<file path="src/rtl/uart_rx_if.sv">
// uart_rx_if: serial input and received-byte outputs of the UART receiver
interface uart_rx_if;
  logic rx;
  logic [7:0] data;
  logic valid;
  logic frame_err;
  logic busy;
  modport master (output rx, input data, valid, frame_err, busy);
  modport slave (input rx, output data, valid, frame_err, busy);
endinterface

</file>
<file path="src/rtl/uart_rx.sv">
// uart_rx: 8N1 UART receiver with mid-bit sampling and framing-error detection
module uart_rx #(
  parameter int unsigned CLKS_PER_BIT = 414
) (
  input logic CLKIN,
  input logic RESETN,
  uart_rx_if.slave u
);
  localparam logic [15:0] H = 16'(CLKS_PER_BIT / 2);
  localparam logic [15:0] N = 16'(CLKS_PER_BIT);
  localparam logic [2:0] IDLE = 3'd0, START = 3'd1, DATA = 3'd2, STOP = 3'd3, BREAK = 3'd4;
  logic [2:0] state;
  logic [15:0] cnt;
  logic [2:0] idx;
  logic [7:0] sr;
  logic [7:0] data;
  logic [1:0] sync;
  logic valid;
  logic frame_err;
  logic rx_s;
  logic hit;
  assign rx_s = sync[1];
  // START waits half a bit to land on mid-bit; later states wait a full bit
  assign hit = cnt == ((state == START) ? H - 16'd1 : N - 16'd1);
  always_ff @(posedge CLKIN or negedge RESETN)
    if (!RESETN) begin
      sync <= 2'b11;
      state <= IDLE;
      cnt <= '0;
      idx <= '0;
      sr <= '0;
      data <= '0;
      valid <= 1'b0;
      frame_err <= 1'b0;
    end else begin
      sync <= {sync[0], u.rx};
      valid <= 1'b0;
      frame_err <= 1'b0;
      case (state)
        IDLE: if (!rx_s) begin
          state <= START;
          cnt <= '0;
        end
        START: if (!hit) cnt <= cnt + 16'd1;
        else if (!rx_s) begin
          state <= DATA;
          cnt <= '0;
          idx <= '0;
        end else state <= IDLE;
        DATA: if (!hit) cnt <= cnt + 16'd1;
        else begin
          sr <= {rx_s, sr[7:1]};
          cnt <= '0;
          idx <= idx + 3'd1;
          if (idx == 3'd7) state <= STOP;
        end
        STOP: if (!hit) cnt <= cnt + 16'd1;
        else begin
          cnt <= '0;
          if (rx_s) begin
            data <= sr;
            valid <= 1'b1;
            state <= IDLE;
          end else begin
            frame_err <= 1'b1;
            state <= BREAK;
          end
        end
        BREAK: if (rx_s) state <= IDLE;
        default: state <= IDLE;
      endcase
    end
  assign u.data = data;
  assign u.valid = valid;
  assign u.frame_err = frame_err;
  assign u.busy = state != IDLE;
endmodule

</file>
<file path="src/flat_wrapper.sv">
// flat-port wrapper written by rule: the top's interface ports become plain ports
module uart_rx_flat 
#(
  parameter int unsigned CLKS_PER_BIT = 414
)
  (CLKIN, RESETN, u_rx, u_data, u_valid, u_frame_err, u_busy);
  uart_rx_if u_i ();
  input logic CLKIN;
  input logic RESETN;
  input wire logic [$bits(u_i.rx)-1:0] u_rx;
  output wire logic [$bits(u_i.data)-1:0] u_data;
  output wire logic [$bits(u_i.valid)-1:0] u_valid;
  output wire logic [$bits(u_i.frame_err)-1:0] u_frame_err;
  output wire logic [$bits(u_i.busy)-1:0] u_busy;
  assign u_i.rx = u_rx;
  assign u_data = u_i.data;
  assign u_valid = u_i.valid;
  assign u_frame_err = u_i.frame_err;
  assign u_busy = u_i.busy;
  uart_rx #(.CLKS_PER_BIT(CLKS_PER_BIT)) u_core (.CLKIN(CLKIN), .RESETN(RESETN), .u(u_i));
endmodule
</file>
<file path="config.mk">
export PLATFORM = ihp-sg13g2
export DESIGN_NAME = uart_rx_flat
export DESIGN_NICKNAME = d
export VERILOG_FILES = /design/src/rtl/uart_rx_if.sv /design/src/rtl/uart_rx.sv /design/src/flat_wrapper.sv
export SDC_FILE = /design/constraint.sdc
export NUM_CORES = 1
export LEC_CHECK = 0
export BUFFER_PORTS_ARGS = -buffer_cell sg13g2_buf_4
export CAP_MARGIN = 30
export CELL_PAD_IN_SITES_DETAIL_PLACEMENT = 1
export CELL_PAD_IN_SITES_GLOBAL_PLACEMENT = 1
export CORE_MARGIN = 20
export CORE_UTILIZATION = 30
export DETAILED_ROUTE_END_ITERATION = 10
export HOLD_SLACK_MARGIN = 0.1
export PLACE_DENSITY_LB_ADDON = 0.3
export SLEW_MARGIN = 30
export SYNTH_ARGS = -nofsm -noshare
export SYNTH_HDL_FRONTEND = slang
export SYNTH_SLANG_ARGS = --single-unit
</file>
<file path="constraint.sdc">
create_clock -name CLKIN -period 1.6 [get_ports CLKIN]
set_input_delay 0 -clock CLKIN [delete_from_list [all_inputs] [get_ports CLKIN]]
set_output_delay 0 -clock CLKIN [all_outputs]
set_load 0.01 [all_outputs]
</file>
==> results of run 1 <==
state kept, by name (all words and copies together) (netlist names):
register	cells
u_core.cnt	16
u_core.sr	8
u_core.u.data	8
u_core.idx	3
u_core.state	3
u_core.sync	2
u_core.u.frame_err	1
u_core.u.valid	1
stage by stage:
stage | total power [mW] | std cells | worst slack [ns] | hold WS (ns) | utilization [%]
finish | 2.25 | 271 | 0.212 | 0.201 | 35.3
global placement | 1.79 | 254 | 0.246 | 0.121 | 33.7
CTS | 2.28 | 271 | 0.183 | 0.203 | 35.3
detailed placement | 1.79 | 254 | 0.227 | 0.124 | 33.7
global route | 2.35 | 271 | 0.0631 | 0.208 | 35.3
floorplan | 1.74 | 225 | 0.325 | 0.0508 | -
logic make-up after synthesis:
kind of cell,after synthesis
flip-flops,42
buffers and inverters,26
AO/OA/AOI/OAI,33
multiplexers,21
AND/OR/NAND/NOR,101
XOR/XNOR,2
area by class of cell:
| class | count | share of cell area, % |
|---|---|---|
| Clock inverter | 6 | 0.736 |
| Clock buffer | 9 | 2.94 |
| Sequential cell | 42 | 46.4 |
| Inverter | 15 | 1.84 |
| Multi-Input combinational cell | 157 | 38.7 |
| Timing Repair Buffer | 42 | 9.45 |
cell usage in the layout (no fill, tap or decap), drive strengths merged:
cell / count
or4: 2
dlygate4sd3: 2
dfrbpq: 42
inv: 21
and3: 3
buf: 49
a21o: 4
nand3b: 4
or3: 7
nand3: 16
nor2b: 1
and2: 5
xnor2: 1
nor3: 14
a21oi: 8
a22oi: 2
xor2: 1
and4: 1
nand2: 15
nand4: 5
or2: 2
nor2: 15
mux2: 21
o21ai: 14
nor4: 6
nand2b: 5
a221oi: 5
final timing paths:
kind,startpoint,to,depth (start not counted)
setup / recovery,u_core.state[1],u_core.cnt[15],6
hold / removal,u_core.sync[0],u_core.sync[1],0
setup reg to reg,u_core.state[1],u_core.cnt[15],6
hold reg to reg,u_core.sync[0],u_core.sync[1],0
max in group asynchronous,RESETN,u_core.sr[1],4
min in group asynchronous,RESETN,u_core.cnt[3],2
metal layers:
metal | vias up | part of all wire, % | global-route usage [%]
Metal1 | 922 | - | -
Metal2 | 811 | 55 | 11.6
Metal3 | 23 | 44 | 6.73
Metal4 | 0 | 1.7 | 0
Metal5 | - | 0 | 0
power breakdown:
part           internal (mW)  total [mW]  switching [mW]
clock network          0.218       0.475           0.256
logic                 0.0874       0.190           0.103
registers               1.51        1.59          0.0724
total                   1.82        2.25           0.431
==> flow_summary.ini, run 1 <==
[route]
drt_wl_total_mm = 7.30
num_vias = 1756
wl_per_cell_um = 27.0
first_pass_iters = 4
wl_metal2_mm = 3.99
first_iter_violations = 76
routed_via_density = 6.48
route.metal4.wl_um = 121
drtAntennaViolNets = 0
wl_metal3_mm = 3.19
route.detailed.drc = 0

[layout]
nets = 270
antennaDiodeCount = 0
syn_to_final_growth_pct = 11.7
drive_gt1_share_pct = 8.86
seq_area_um2 = 2060
nFillCells = 887
finish.instance_area_um2 = 4440
multi_input_area_um2 = 1710

[global_routing]
grt_pass1_wl_mm = 12.0
grt_pass1_vias = 1953
antenna_found_initial = 0
grt_overflow = 0
grt_use_total_pct = 4.44
grt_max_degree = 9

[placement]
dpl-instance-area_um2 = 4240
io_buffers = 13
dp_hpwl_mm = 5.38
gp_congestion = 0.462

[synth]
synth_comb_area_leader = simple AND/OR/NAND/NOR gates
synth-seq-cells = 42
yosys.area_share.simple_pct = 24.2
yosysMostFrequentCell = dfrbpq_1
synthesis.nets = 228
syn-cell-area_um2 = 3970
synth_commonest_cells = 42 x dfrbpq_1, 21 x mux2_1, 16 x nand3_1
synth_xor_area_share_pct = 0.731
yosys.area.top_type = dfrbpq_1
syn-instance-count = 225
synthTopCellsByArea = dfrbpq_1 52%, mux2_1 9.6%, nand3_1 3.7%, nor3_1 3.2%, o21ai_1 3.2%
syn_avg_cell_area_um2 = 17.7
synth.yosys.warnings = 1
synth.distinct_cells = 29
synth_compound_area_share_pct = 8.68
muxShareOfSynthArea_pct = 9.59
yosys.area.top_type_share_pct = 51.8
ys_seq_area_share_pct = 51.8
ys.flop_type = dfrbpq_1

[timing]
clock_skew_ns = 0.00786
hold_viol_final = 0
setup_violations = 0
fin_crit_ns = 1.39
slew_headroom_pct = 88.5
drv_slew = 0
rsz0062_at_grt = no
fmax_mhz = 721
fin_crit_sh_pct = 86.7
tns_ns = 0
tightest_slew_ns = 0.289
fanout_violations = 0

[cts]
postCtsHoldBufs = 2
cts_sinks = 42
clk_pin_slew_worst_paths_ns = 0.05
clk_path_buf_depth = 2
h-tree-depth = 3
cts_resized = 0
root_buffer = buf_4
postCtsSetupBuffers = 0
clk_latency_ns = 0.23
cts_made_buffers = 9
cts_tree = built

[critical_path]
crit_chain = nor3_1 > buf_1 > nor4_1 > nand2_1 > or3_1 > a22oi_1
crit_family = simple AND/OR/NAND/NOR gates
arrival_ns = 1.49
worst_path_max_delay_cell = nor4_1
cp-start-kind = flip-flop
cp_max_fo = 8
r2r_slack_ns = 0.21
end_kind = flip-flop
slowest_delay_ns = 0.31
crit_type = reg2reg
critPathBufInv = 1
required_ns = 1.70

[pwr]
p_per_area_nw_per_um2 = 507
ir_worst_vdd_uv = 4330
p_leak_nw = 504

[floorplanning]
ios = 14
rows = 29
die_x_um = 155
core-area_um2 = 12600
die_y_um = 155
start_util_pct = 31.6
dieArea_um2 = 24000
tap-cell-count = 0

[run_status]
status = complete, no violations

[worst_hold_path]
hold_class = reg2reg

[run]
cap_viol_max_count = 0
(Power assumes the default switching activity.)
==> run 2, diff against run 1 <==
BUFFER_PORTS_ARGS = -buffer_cell sg13g2_buf_2   (was -buffer_cell sg13g2_buf_4)
==> run 2 against run 1 <==
  * Register-to-register slack barely moved
  * Global-route usage increased by 0.050 points
  * Sequential share of layout area up 0.75 points
  * Combinational power is 3% higher
  * Critical path depth is the same
  * Sequential power hardly changed
  * Power increased by 0.48%
  * Die area is the same
  * Wire length up 1.7%
  * Critical endpoint is now u_core.u.data[3]
==> flow_summary.ini, run 2 (synthesis gave the netlist of run 1 again) <==
[timing]
clock_skew_ns = 0.00780
fanout_violations = 0
tns_ns = 0
hold_viol_final = 0
drv_slew = 0
fmax_mhz = 716
slew_headroom_pct = 81.4
hold_slack_ns = 0.200
tightest_slew_ns = 0.468
fin_crit_ns = 1.40
fin_crit_sh_pct = 87.3
rsz0062_at_grt = no
setup_violations = 0

[layout]
finish.instance_area_um2 = 4370
nFillCells = 884
antennaDiodeCount = 0
multi_input_area_um2 = 1710
post_layout_nonfiller_instances = 271
max_flop_register = u_core.cnt
largest_register_ffs = 16
layout_common_cells = 42 x dfrbpq_1, 26 x buf_1, 21 x inv_1, 21 x mux2_1, 16 x nand3_1
seq_area_um2 = 2060
drive_gt1_share_pct = 8.86
nets = 270
final_common_cell = dfrbpq_1
top_regs = u_core.cnt: 16 flops, u_core.sr: 8 flops, u_core.u.data: 8 flops
syn_to_final_growth_pct = 9.91

[global_routing]
grt_pass1_wl_mm = 12.0
grt_overflow = 0
antenna_found_initial = 0
grt_pass1_vias = 1919
grt_use_total_pct = 4.49
grt_max_degree = 9

[run_status]
status = complete, no violations

[floorplanning]
dieArea_um2 = 24000
start_util_pct = 31.6
core-area_um2 = 12600
ios = 14
tap-cell-count = 0
die_y_um = 155
die_x_um = 155
rows = 29

[critical_path]
timing.rr.start = u_core.cnt[10]
end_kind = flip-flop
cp_max_fo = 8
cp-start-kind = flip-flop
arrival_ns = 1.51
crit_type = reg2reg
crit_path_start = u_core.cnt[10]
required_ns = 1.71

[placement]
io_buffers = 13
dpl-instance-area_um2 = 4170
dp.cells = 254
dp_hpwl_mm = 5.59
gp_congestion = 0.462

[pwr]
swShare_pct = 19.5
p_per_area_nw_per_um2 = 518
power_frac_comb_pct = 8.7
ir_worst_vdd_uv = 4670
seqPwrFrac_pct = 70.1
p_int_mw = 1.82
netSwitchingPower_mw = 0.442
p_leak_nw = 508
p_clk_share_pct = 21.2

[route]
wl_per_cell_um = 27.4
first_pass_iters = 4
drtAntennaViolNets = 0
route.detailed.drc = 0
first_iter_violations = 62
num_vias = 1760
routed_via_density = 6.49
drt_wl_total_mm = 7.43

[cts]
cts_made_buffers = 9
h-tree-depth = 3
clk_pin_slew_worst_paths_ns = 0.05
cts_resized = 0
clk_latency_ns = 0.24
cts_tree = built
root_buffer = buf_4
cts_sinks = 42
clk_path_buf_depth = 2

[run]
cap_viol_max_count = 0

[worst_hold_path]
worstHoldStart = u_core.sync[0]
hold_class = reg2reg
==> run 2: final timing paths <==
kind / cells after the start / slack [ns] / end
hold reg to reg: 0 / 0.20 / u_core.sync[1]
setup / recovery: 6 / 0.20 / u_core.u.data[3]
max in group asynchronous: 4 / 0.79 / u_core.u.data[4]
setup reg to reg: 6 / 0.20 / u_core.u.data[3]
hold / removal: 0 / 0.20 / u_core.sync[1]
min in group asynchronous: 2 / 0.38 / u_core.cnt[8]
==> run 2: layout make-up <==
cell class | count | share of cell area, %
Multi-Input combinational cell | 157 | 39.3
Timing Repair Buffer | 42 | 7.98
Inverter | 15 | 1.87
Sequential cell | 42 | 47.1
Clock buffer | 9 | 2.99
Clock inverter | 6 | 0.748
==> run 2: per-layer routing <==
metal	up-vias	part of all wire (%)	wire (µm)	GRT usage [%]
Metal3	12	46	3420	7.35
Metal4	0	0.79	59	0
Metal5	-	0	0	0
Metal1	925	-	-	-
Metal2	823	53	3950	11.0
==> run 2: power groups by stage <==
| stage | clock network [mW] | registers, mW | logic, mW |
|---|---|---|---|
| 2_1_floorplan | 0 | 1.57 | 0.168 |
| 4_1_cts | 0.496 | 1.59 | 0.196 |
| 6_report | 0.479 | 1.59 | 0.196 |
| 5_1_grt | 0.537 | 1.59 | 0.220 |
| 3_5_place_dp | 0 | 1.61 | 0.189 |
| 3_3_place_gp | 0 | 1.60 | 0.191 |
==> run 2: stage by stage <==
| step | util [%] | worst slack, ns | power, mW |
|---|---|---|---|
| 2_1_floorplan | - | 0.325 | 1.74 |
| 3_3_place_gp | 33.2 | 0.238 | 1.79 |
| 3_5_place_dp | 33.2 | 0.212 | 1.79 |
| 4_1_cts | 34.7 | 0.202 | 2.28 |
| 5_1_grt | 34.7 | 0.0883 | 2.35 |
| 6_report | 34.7 | 0.203 | 2.26 |
==> run 2: repair_timing <==
item | 4_1_cts | 5_1_grt
hold endpoints to repair | 4 | 0
setup buffers | 0 | 0
hold buffers | 2 | 0
==> run 2: worst max-delay path, stage by stage (launching register included) <==
cell and delay [ns]:
dfrbpq_1 0.21, or4_1 0.22, nor4_2 0.20, buf_1 0.17
nand3_1 0.10, buf_1 0.20, mux2_1 0.17
